**src/rtl/reg_ctrl_pkg.sv**
```systemverilog
// rtl/reg_ctrl_pkg.sv - shared types and defaults for the register-file access controller
package reg_ctrl_pkg;

  localparam int DATA_W_DEF   = 32;
  localparam int ADDR_W_DEF   = 3;
  localparam int NUM_REGS_DEF = 2 ** ADDR_W_DEF;

  typedef enum logic {
    CLEAR = 1'b0,
    RUN   = 1'b1
  } state_t;

endpackage

```
**src/rtl/reg_ctrl8x32.sv**
```systemverilog
// rtl/reg_ctrl8x32.sv - register-file access controller: clear sequence, 1-cycle reads, writeback, forwarding
module reg_ctrl8x32
  import reg_ctrl_pkg::*;
#(
  parameter int DATA_W   = DATA_W_DEF,
  parameter int ADDR_W   = ADDR_W_DEF,
  parameter int ZERO_REG = 1
) (
  input  logic              clk,
  input  logic              rst,
  input  logic              clr_req,
  output logic              init_done,
  input  logic              rd_req_valid,
  output logic              rd_req_ready,
  input  logic [ADDR_W-1:0] rs0,
  input  logic [ADDR_W-1:0] rs1,
  output logic              rd_rsp_valid,
  output logic [DATA_W-1:0] rd_rsp_data0,
  output logic [DATA_W-1:0] rd_rsp_data1,
  input  logic              wr_valid,
  output logic              wr_ready,
  input  logic [ADDR_W-1:0] wr_addr,
  input  logic [DATA_W-1:0] wr_data,
  output logic              rf_read,
  output logic              rf_write,
  output logic [ADDR_W-1:0] rf_rAddr0,
  output logic [ADDR_W-1:0] rf_rAddr1,
  output logic [ADDR_W-1:0] rf_wAddr,
  output logic [DATA_W-1:0] rf_wData,
  input  logic [DATA_W-1:0] rf_rData0,
  input  logic [DATA_W-1:0] rf_rData1
);

  localparam int NUM_REGS = 2 ** ADDR_W;
  localparam logic [ADDR_W-1:0] LAST_ADDR = ADDR_W'(NUM_REGS - 1);

  state_t            state;
  logic [ADDR_W-1:0] clr_cnt;
  logic              clr_last;

  logic              rd_fire;
  logic              wr_fire;
  logic              wr_to_zero;

  logic              rsp_valid_q;
  logic              zero0_q, zero1_q;
  logic              fwd0_q, fwd1_q;
  logic [DATA_W-1:0] fwd_data_q;
  logic [DATA_W-1:0] data0_q, data1_q;
  logic [DATA_W-1:0] rsp0, rsp1;

  assign clr_last     = (clr_cnt == LAST_ADDR);
  assign init_done    = (state == RUN);
  assign rd_req_ready = (state == RUN) && !clr_req;
  assign wr_ready     = (state == RUN) && !clr_req;
  assign rd_fire      = rd_req_valid && rd_req_ready;
  assign wr_fire      = wr_valid && wr_ready;
  assign wr_to_zero   = (ZERO_REG != 0) && (wr_addr == '0);

  assign rf_read   = rd_fire;
  assign rf_rAddr0 = rs0;
  assign rf_rAddr1 = rs1;

  // The clear sequence owns the write port; in RUN it carries accepted writebacks.
  always_comb begin
    rf_write = 1'b0;
    rf_wAddr = wr_addr;
    rf_wData = wr_data;
    if (state == CLEAR) begin
      rf_write = 1'b1;
      rf_wAddr = clr_cnt;
      rf_wData = '0;
    end else begin
      rf_write = wr_fire && !wr_to_zero;
    end
  end

  always_ff @(posedge clk) begin
    if (rst) begin
      state   <= CLEAR;
      clr_cnt <= '0;
    end else begin
      case (state)
        CLEAR: begin
          clr_cnt <= clr_cnt + 1'b1;
          if (clr_last) begin
            state <= RUN;
          end
        end
        RUN: begin
          if (clr_req) begin
            state   <= CLEAR;
            clr_cnt <= '0;
          end
        end
        default: begin
          state   <= CLEAR;
          clr_cnt <= '0;
        end
      endcase
    end
  end

  // Forwarding decisions are captured at accept time; the file's data arrives a cycle later.
  always_ff @(posedge clk) begin
    if (rst) begin
      rsp_valid_q <= 1'b0;
      zero0_q     <= 1'b0;
      zero1_q     <= 1'b0;
      fwd0_q      <= 1'b0;
      fwd1_q      <= 1'b0;
      fwd_data_q  <= '0;
    end else begin
      rsp_valid_q <= rd_fire;
      if (rd_fire) begin
        zero0_q <= (ZERO_REG != 0) && (rs0 == '0);
        zero1_q <= (ZERO_REG != 0) && (rs1 == '0);
        fwd0_q  <= wr_fire && !wr_to_zero && (rs0 == wr_addr);
        fwd1_q  <= wr_fire && !wr_to_zero && (rs1 == wr_addr);
      end
      if (wr_fire) begin
        fwd_data_q <= wr_data;
      end
    end
  end

  assign rsp0 = zero0_q ? '0 : (fwd0_q ? fwd_data_q : rf_rData0);
  assign rsp1 = zero1_q ? '0 : (fwd1_q ? fwd_data_q : rf_rData1);

  // Hold the last delivered operands between responses.
  always_ff @(posedge clk) begin
    if (rst) begin
      data0_q <= '0;
      data1_q <= '0;
    end else if (rsp_valid_q) begin
      data0_q <= rsp0;
      data1_q <= rsp1;
    end
  end

  assign rd_rsp_valid = rsp_valid_q;
  assign rd_rsp_data0 = rsp_valid_q ? rsp0 : data0_q;
  assign rd_rsp_data1 = rsp_valid_q ? rsp1 : data1_q;

endmodule

```
**config.mk**
```make
export PLATFORM = ihp-sg13g2
export DESIGN_NAME = reg_ctrl8x32
export DESIGN_NICKNAME = d
export VERILOG_FILES = /design/src/rtl/reg_ctrl_pkg.sv /design/src/rtl/reg_ctrl8x32.sv
export SDC_FILE = /design/constraint.sdc
export NUM_CORES = 1
export LEC_CHECK = 0
export ABC_AREA = 0
export BUFFER_PORTS_ARGS = -buffer_cell sg13g2_buf_2
export CAP_MARGIN = 20
export CELL_PAD_IN_SITES_DETAIL_PLACEMENT = 1
export CELL_PAD_IN_SITES_GLOBAL_PLACEMENT = 1
export CORE_UTILIZATION = 36
export DETAILED_ROUTE_END_ITERATION = 10
export PLACE_DENSITY_LB_ADDON = 0.1
export SLEW_MARGIN = 5
export SYNTH_ARGS = -nofsm -noshare
export SYNTH_HDL_FRONTEND = slang
export SYNTH_SLANG_ARGS = --single-unit
```
**constraint.sdc**
```tcl
create_clock -name clk -period 0.8 [get_ports clk]
set_input_delay 0.12 -clock clk [delete_from_list [all_inputs] [get_ports clk]]
set_output_delay 0.12 -clock clk [all_outputs]
set_load 0.02 [all_outputs]
```
==> results.toml, run 1 <==
[outcome]
status = "finished, violations left"
violations = "fanout limit, setup timing"

[route]
wl_metal3_mm = 15.15
drtPass1Iterations = 4
drt_first_iter_violations = 334
vias_per_cell = 5.325
wire_per_inst_microns = 31.64
metal2_length_mm = 22.43
drtAntennaViolNets = 0
routed_wl_mm = 38.54
num_vias = 6486
metal4_length_microns = 957
drc_errors = 0

[cells_and_area]
area_growth_pct = 88.83
final_common_cell = "buf_2"
final_layout_size_suffix_gt1_share_pct = 50.16
final_cell_mix = "buf_2, nand2_2, buf_8, buf_1, tiehi"
nets = 1315
antenna_cells = 0
fin_area_sq_um = 20060

[yosys]
synth_comb_area_leader = "simple AND/OR/NAND/NOR gates"
synth-seq-area-share_pct = 48.41
synthCells = 660
synth.cell_area_sq_um = 10630
synthTopCellsByArea = "dfrbpq_1, mux2_1, nand2_1"
synth_cell_types = 21
yosys.area_share.simple_pct = 23.98
muxShareOfSynthArea_pct = 11.27
ys_ff_latch = 105
synth_top_area_share_pct = 48.41
synth_compound_area_share_pct = 9.341
syn_area_per_cell_sq_um = 16.10
yosys.area.top_type = "dfrbpq_1"
synth-xor-area-share_pct = 0.8197
yosys_warnings = 1

[critical_path]
cp-end-kind = "output pin"
reg2reg_to = "data0_q[20]"
startpoint_type = "flop"
cp.required_ns = 0.68
cp_slowest_cell = "dfrbpq_2"
reg2reg_slack_ns = -0.41
critPathLaunch = "fwd0_q"
crit_end = "rd_rsp_data0[15]"
crit_type = "reg2out"
slowest_delay_ns = 0.23
path_max_fanout = 7
r2r_start = "rd_rsp_valid"
worstRegToRegCells = 10
critPathArrivalTime_ns = 1.11
path_cells = "buf_16 -> buf_8 -> mux2_1 -> nand2_2 -> nand2_2 -> buf_8"

[clocking]
cts_buffers = 17
clk_pin_slew_worst_paths_ns = 0.03
cts_buffer_depth = 2
cts.sinks = 105
root_buffer = "buf_8"
cts_tree = "done"
worstSkewPairLatency_ns = 0.31
h-tree-depth = 4

[timing]
slew_viol_final = 0
rsz0062_at_grt = "true"
fin_skew_ns = 0.01304
setup_violations = 208
relSlewSlack_pct = 90.52
min_period_ns = 1.232
hold-worst-slack_ns = 0.03106
finalCritPeriodShare_pct = 154.1
drv_fanout = 1
final_hold_viol_count = 0
worst_pin_slew_ns = 0.2376
fin_ws_ns = -0.4324
max_freq_ghz = 0.8114

[floorplan]
taps = 0
row_count = 45
core-area_sq_um = 29150
die_x_microns = 206.8
dieHeight_microns = 206.8
io_pins = 221
die_area_sq_um = 42760
initial_utilization_pct = 36.45

[power_and_ir_drop]
p_leak_nw = 677.6
vdd_drop_max_v = 0.009549
pwr_density_cell_nw_per_um2 = 633.7

[global_routing]
gr-max-usage-layer = "Metal2"
gr-usage-metal2_pct = 29.03
grt_pass1_vias = 6952
metal4_usage_pct = 0.3435
grt_max_degree = 17
grt-ovfl-total = 0
use_metal3_pct = 16.14
antenna_found_initial = 0
grt_pass1_wl_mm = 52.93
grt.total_usage_pct = 11.03

[placed_design]
placed_area_sq_um = 14840
io_buffers = 220
place_ws_ns = -0.2403
gp_congestion = 0.5891
hpwl_mm = 26.32

[flow_run]
cap_violations = 0

[min_path]
hold_depth = 3
worstHoldStart = "wr_data[20]"
hold_path.class = "in2reg"
worst max-delay path, delay by kind of cell, from the launching register on:
kind	cells	cell delay, ns
multiplexers	1	0.17
flip-flops	1	0.23
AND/OR/NAND/NOR	2	0.14
buffers and inverters	3	0.28
synthesized netlist by cell type, drive strengths merged:
| master | n |
|---|---|
| a21o | 1 |
| a21oi | 103 |
| and2 | 32 |
| buf | 60 |
| dfrbpq | 105 |
| inv | 3 |
| mux2 | 66 |
| nand2 | 162 |
| nand2b | 65 |
| nand3 | 35 |
| nand3b | 5 |
| nor2 | 3 |
| nor2b | 4 |
| nor3 | 1 |
| o21ai | 5 |
| or4 | 3 |
| tiehi | 1 |
| xnor2 | 6 |
state kept, by name, indices dropped and copies added, names as in the netlist:
name / cells
zero0_q: 1
rd_rsp_valid: 1
fwd0_q: 1
fwd_data_q: 32
clr_cnt: 3
zero1_q: 1
data0_q: 32
init_done: 1
data1_q: 32
fwd1_q: 1
report_power, final:
part | switching [mW] | total, mW | internal (mW)
combinational | 0.386 | 0.779 | 0.393
clock | 1.67 | 4.81 | 3.14
sequential | 0.0103 | 7.13 | 7.12
routing by layer:
metal	vias up	share of wire, %
Metal5	-	0.018
Metal4	2	2.5
Metal3	112	39
Metal2	3110	58
Metal1	3262	-
through the flow:
stage               utilization, %  std cells  TNS (ns)  power [mW]
floorplan                        -        764    -2.099       7.455
global placement             50.92       1100    -14.67       7.778
detailed placement           50.92       1100    -18.36       7.792
CTS                          63.75       1220    -48.45       12.68
global route                 68.83       1218    -64.92       13.05
finish                       68.83       1218    -51.51       12.71
cell type report:
type	instances	area, sq um
Clock buffer	25	807.4
Clock inverter	7	38.10
Fill cell	1762	9085
Inverter	3	18.14
Multi-Input combinational cell	491	5821
Sequential cell	105	5151
Tie cell	105	762.0
Timing Repair Buffer	482	7466
how the worst min path moves through the flow:
stage | endpoint | slack (ns)
floorplan | fwd_data_q[0] | 0.23
global placement | data0_q[20] | 0.29
detailed placement | fwd_data_q[26] | 0.31
CTS | fwd_data_q[24] | 0.0005
global route | fwd_data_q[9] | 0.001
finish | fwd_data_q[20] | 0.03
what timing repair did:
action / in CTS / in global routing
pin swaps: 109 / 107
endpoints found under the hold margin: 20 / 4
setup endpoints to repair: 208 / 210
hold buffers: 20 / 4
gates resized for setup: 235 / 217
setup buffers: 72 / 40
kinds of logic (layout without fill, tap and decap cells):
logic type      count (synthesis)  count (layout)
xor+xnor                        6               6
flops                         105             105
mux                            66              66
compound gates                109             109
buf+inv                        63             517
other cells                     1             105
simple gates                  310             310
No activity file was read; power rests on OpenSTA's default activity.
==> run 2: changes to the inputs <==
SKIP_LAST_GASP = 1   (was unset)
==> run 2 against run 1 <==
  * The run still ends with fanout limit, setup timing unresolved
  * Global-route usage down 0.087 points
  * Clock skew decreased by 0.0092 ns
  * Via count decreased by 0.23%
  * Total power is 0.24% lower
  * Largest cell class unchanged
  * Highest routed layer is now Metal4
==> results.toml, run 2 (same netlist as run 1, synthesis figures left out) <==
[critical_path]
critPathBufInv = 3
reg2reg_to = "fwd_data_q[22]"
reg2reg_slack_ns = -0.32
path_depth = 6
critPathArrivalTime_ns = 1.10
path_cells = "buf_16 -> buf_16 -> mux2_1 -> nand2_2 -> nand2_2 -> buf_8"
cp.required_ns = 0.68
worstRegToRegCells = 7
crit_type = "reg2out"
cp_slowest_cell = "dfrbpq_2"
critical-path-top-delay-family = "buffers and inverters"
r2r_start = "init_done"
path_max_fanout = 8
slowest_delay_ns = 0.22
cp-end-kind = "output pin"
startpoint_type = "flop"

[global_routing]
grt_pass1_vias = 6995
grt_max_degree = 17
grt-ovfl-total = 0
grt_pass1_wl_mm = 52.53
grt.total_usage_pct = 10.94
antenna_found_initial = 0

[placed_design]
dp.cells = 1100
gp_congestion = 0.5891
hpwl_mm = 26.32
io_buffers = 220
place_ws_ns = -0.2403
placed_area_sq_um = 14840

[route]
vias_per_cell = 5.300
drtPass1Iterations = 5
drt_first_iter_violations = 343
topRoutingLayerUsed = "Metal4"
num_vias = 6471
drtAntennaViolNets = 0
drc_errors = 0
metal4_length_microns = 817
wire_per_inst_microns = 31.42
metal2_length_mm = 22.45
wl_metal3_mm = 15.10
routed_wl_mm = 38.37

[floorplan]
taps = 0
die_area_sq_um = 42760
row_count = 45
die_x_microns = 206.8
io_pins = 221
initial_utilization_pct = 36.45
core-area_sq_um = 29150
dieHeight_microns = 206.8

[timing]
worst_pin_slew_ns = 0.1987
slew_viol_final = 0
rsz0062_at_grt = "true"
setup_violations = 208
fin_skew_ns = 0.003869
finalCritPeriodShare_pct = 152.1
drv_fanout = 1
fin_ws_ns = -0.4164
max_freq_ghz = 0.8221
relSlewSlack_pct = 92.07
min_period_ns = 1.216
final_hold_viol_count = 0

[cells_and_area]
area_growth_pct = 87.23
reg.largest.list = "data0_q: 32 flops, data1_q: 32 flops, fwd_data_q: 32 flops"
final_layout_size_suffix_gt1_share_pct = 48.08
fin_area_sq_um = 19890
nets = 1318
final_common_cell = "buf_2"
final_cell_mix = "buf_2, nand2_2, buf_8, buf_1, tiehi"
instances_no_fill = 1221
antenna_cells = 0

[outcome]
status = "finished, violations left"
violations = "fanout limit, setup timing"

[clocking]
clk_pin_slew_worst_paths_ns = 0.03
cts.sinks = 105
worstSkewPairLatency_ns = 0.30
cts_buffers = 17
cts_buffer_depth = 2
root_buffer = "buf_8"
cts_tree = "done"
h-tree-depth = 4

[power_and_ir_drop]
vdd_drop_max_v = 0.03381
p_leak_nw = 679.7
pwr_density_cell_nw_per_um2 = 637.7

[min_path]
hold_depth = 3
hold_path.class = "in2reg"
min_to = "fwd_data_q[13]"
worstHoldStart = "wr_data[13]"

[flow_run]
cap_violations = 0
[run 2: worst max-delay path by stage]
stage / startpoint / to / slack, ns
after floorplan: init_done / fwd1_q / -0.07
after global placement: wr_valid / fwd1_q / -0.20
after detailed placement: wr_valid / fwd1_q / -0.24
after CTS: fwd1_q / rd_rsp_data1[1] / -0.44
after global routing: rd_rsp_valid / rd_rsp_data1[22] / -0.49
final: fwd0_q / rd_rsp_data0[24] / -0.42
[run 2: metrics by stage]
step	power, mW	utilization [%]	TNS [ns]	hold WS, ns
finish	12.68	68.25	-49.59	0.01654
global route	13.02	68.25	-62.46	0.01627
CTS	12.68	63.24	-49.97	0.0004954
detailed placement	7.792	50.92	-18.36	0.3088
global placement	7.778	50.92	-14.67	0.2910
floorplan	7.455	-	-2.099	0.2264
[run 2: where the power goes]
group | internal (mW) | total, mW | switching, mW
Clock | 3.13 | 4.78 | 1.65
Combinational | 0.395 | 0.774 | 0.379
Sequential | 7.12 | 7.13 | 0.00960
Total | 10.6 | 12.7 | 2.04
[run 2: layer usage]
| metal | up-vias | track usage, % |
|---|---|---|
| Metal1 | 3280 | - |
| Metal2 | 3095 | 28.68 |
| Metal3 | 96 | 16.23 |
| Metal4 | 0 | 0.1769 |
| Metal5 | - | 0 |
[run 2: what timing repair did]
action | in CTS | in global routing
endpoints found under the setup margin | 208 | 210
setup buffers | 72 | 35
gates cloned | 0 | 0
hold buffers | 24 | 2
endpoints found under the hold margin | 24 | 2
gates resized for setup | 205 | 216
pin swaps | 95 | 97
[run 2: final cells by class]
type                    count  area [sq um]
repair buffers            485          7394
flip-flops and latches    105          5151
tie cells                 105         762.0
clock buffers              25         807.4
fillers                  1793          9255
clock inverters             7         38.10
multi-input cells         491          5723
inverters                   3         18.14
[run 2: worst reg2reg max path, stage delays in order, from the launching register on]
cell	delay [ns]
dfrbpq_2	0.24
nor2b_2	0.16
buf_1	0.09
buf_2	0.09
buf_8	0.09
buf_2	0.09
nand3_1	0.10
a21oi_1	0.12
==> run 3: changes to the inputs <==
CORE_UTILIZATION = 27   (was 36)
==> run 3 against run 2 <==
  * The run still ends with fanout limit, setup timing unresolved
  * Wire length fell by 10%
  * Critical path type unchanged
  * Critical endpoint is now rd_rsp_data0[20]
  * Sequential share of layout area fell by 0.48 points
  * Via count fell by 7.9%
  * Cell count fell by 0.25%
  * Design area rose by 1.9%
  * Worst setup slack got worse by 0.018 ns
  * Sequential power barely moved
  * Clock skew rose by 0.0046 ns
  * Maximum frequency fell by 1.5%
  * Total power barely moved
  * Count of clock-buffer cells in the layout fell by 1
==> results.toml, run 3 (same netlist as run 1, synthesis figures left out) <==
[critical_path]
cp.required_ns = 0.68
reg2reg_to = "data0_q[18]"
path_max_fanout = 8
critPathArrivalTime_ns = 1.11
cp-end-kind = "output pin"
crit_type = "reg2out"
r2r_start = "rd_rsp_valid"
critical-path-top-delay-family = "simple AND/OR/NAND/NOR gates"
critPathBufInv = 3
reg2reg_slack_ns = -0.34
critPathLaunch = "rd_rsp_valid"
worstRegToRegCells = 10
slowest_delay_ns = 0.22
startpoint_type = "flop"
path_cells = "nor2b_2 -> buf_8 -> buf_16 -> nand2_2 -> nand2_2 -> buf_8"
cp_slowest_cell = "dfrbpq_2"

[timing]
min_period_ns = 1.235
final_hold_viol_count = 0
fin_skew_ns = 0.008438
rsz0062_at_grt = "true"
drv_fanout = 1
worst_pin_slew_ns = 0.2528
setup_violations = 209
finalCritPeriodShare_pct = 154.3
fin_ws_ns = -0.4345
slew_viol_final = 0
relSlewSlack_pct = 89.92
max_freq_ghz = 0.8100

[placed_design]
hpwl_mm = 25.80
gp_congestion = 0.5639
io_buffers = 220
dp.cells = 1090

[power_and_ir_drop]
switching_share_pct = 16.15
p_switching_mw = 2.048
p_seq_share_pct = 56.2
p_comb_share_pct = 5.9
vdd_drop_max_v = 0.009267
p_leak_nw = 1298
pwr_density_cell_nw_per_um2 = 625.8
clkPwrFrac_pct = 37.9
internal_power_mw = 10.63

[floorplan]
taps = 0
row_count = 52
io_pins = 221
core-area_sq_um = 38870
initial_utilization_pct = 27.33
dieHeight_microns = 233.4
die_area_sq_um = 54460
die_x_microns = 233.4

[route]
routed_wl_mm = 34.41
drtPass1Iterations = 4
drt_first_iter_violations = 201
vias_per_cell = 4.896
wire_per_inst_microns = 28.25
num_vias = 5963
drc_errors = 0
metal4_length_microns = 25
drtAntennaViolNets = 0
metal2_length_mm = 18.86
wl_metal3_mm = 15.52

[cells_and_area]
reg.largest.list = "data0_q: 32 flops, data1_q: 32 flops, fwd_data_q: 32 flops"
final_cell_mix = "buf_2, buf_8, nand2_2, buf_1, tiehi"
nets = 1316
fin_util_pct = 52.13
instances_no_fill = 1218
antenna_cells = 0
area_growth_pct = 90.73
final_layout_size_suffix_gt1_share_pct = 47.62
final_common_cell = "buf_2"

[outcome]
status = "finished, violations left"
violations = "fanout limit, setup timing"

[clocking]
cts_buffer_depth = 2
clk_pin_slew_worst_paths_ns = 0.03
worstSkewPairLatency_ns = 0.31
root_buffer = "buf_8"
h-tree-depth = 4
cts_buffers = 17
cts_tree = "done"
cts.sinks = 105

[global_routing]
grt_max_degree = 17
grt_pass1_vias = 6864
grt_pass1_wl_mm = 50.48
grt-ovfl-total = 0
antenna_found_initial = 0
grt.total_usage_pct = 8.279

[min_path]
worstHoldStart = "wr_data[3]"
hold_path.class = "in2reg"
min_to = "fwd_data_q[3]"
hold_depth = 3

[flow_run]
cap_violations = 0
run 3: cell count changes in the layout (fill, tap and decap cells not counted), moves of 4 or more:
cell           previous run  this run
dlygate4sd3_1            26        20
a21oi_2                  54        58
buf_1                   120       115
a21oi_1                  49        45
nand2b_1                 52        63
nand2b_2                 13         2
buf_16                   44        57
and2_1                   24        29
buf_2                   178       173
and2_2                    8         3
run 3: what timing repair did:
item,CTS,global route
setup buffers,109,59
gates resized for setup,268,194
pin swaps,103,92
hold buffers,20,0
endpoints found under the hold margin,20,0
endpoints found under the setup margin,205,210
run 3: final cells by class:
cell class | instances | area, sq um
timing repair buffer | 483 | 7829
fill | 2526 | 18610
multi-input combinational | 491 | 5661
clock buffer | 24 | 800.2
clock inverter | 7 | 38.10
inverter | 3 | 23.59
sequential | 105 | 5151
tie | 105 | 762.0
run 3: worst max path at each step:
stage | to | slack, ns | depth (start not counted)
floorplan | fwd1_q | -0.07 | 5
global placement | rd_rsp_data0[26] | -0.24 | 6
detailed placement | rd_rsp_data0[26] | -0.25 | 6
CTS | rd_rsp_data1[21] | -0.47 | 6
global route | rd_rsp_data1[30] | -0.53 | 6
finish | rd_rsp_data0[20] | -0.43 | 6
run 3: routing by layer:
layer | share of wire, % | global-route usage (%)
Metal4 | 0.073 | 0
Metal3 | 45 | 13.73
Metal5 | 0 | 0
Metal2 | 55 | 20.00
run 3: worst reg2reg max path: stages, from the launching register on:
cell      delay [ns]
dfrbpq_2        0.22
nor2b_2         0.18
buf_8           0.12
buf_2           0.08
nand2_2         0.05
buf_1           0.07
buf_1           0.06
buf_1           0.06
buf_1           0.06
buf_1           0.07
a21oi_2         0.06
run 3: power by group through the flow:
stage          clock, mW  sequential (mW)  combinational (mW)
6_report            4.81             7.12               0.750
5_1_grt             5.14             7.12               0.819
4_1_cts             4.95             7.12               0.713
3_5_place_dp           0             7.19               0.619
3_3_place_gp           0             7.19               0.619
2_1_floorplan          0             7.19               0.264
run 3: per-stage QoR:
| step | setup WS, ns | area (sq um) | TNS [ns] | power, mW | hold WS (ns) |
|---|---|---|---|---|---|
| 5_1_grt | -0.5260 | 20270 | -64.22 | 13.08 | 0.005600 |
| 3_3_place_gp | -0.2394 | 14750 | -22.42 | 7.811 | 0.2894 |
| 6_report | -0.4345 | 20270 | -49.91 | 12.68 | 0.01902 |
| 4_1_cts | -0.4684 | 18850 | -51.73 | 12.78 | 0.002725 |
| 3_5_place_dp | -0.2491 | 14750 | -23.94 | 7.812 | 0.2924 |
| 2_1_floorplan | -0.07253 | 11610 | -2.099 | 7.455 | 0.2264 |
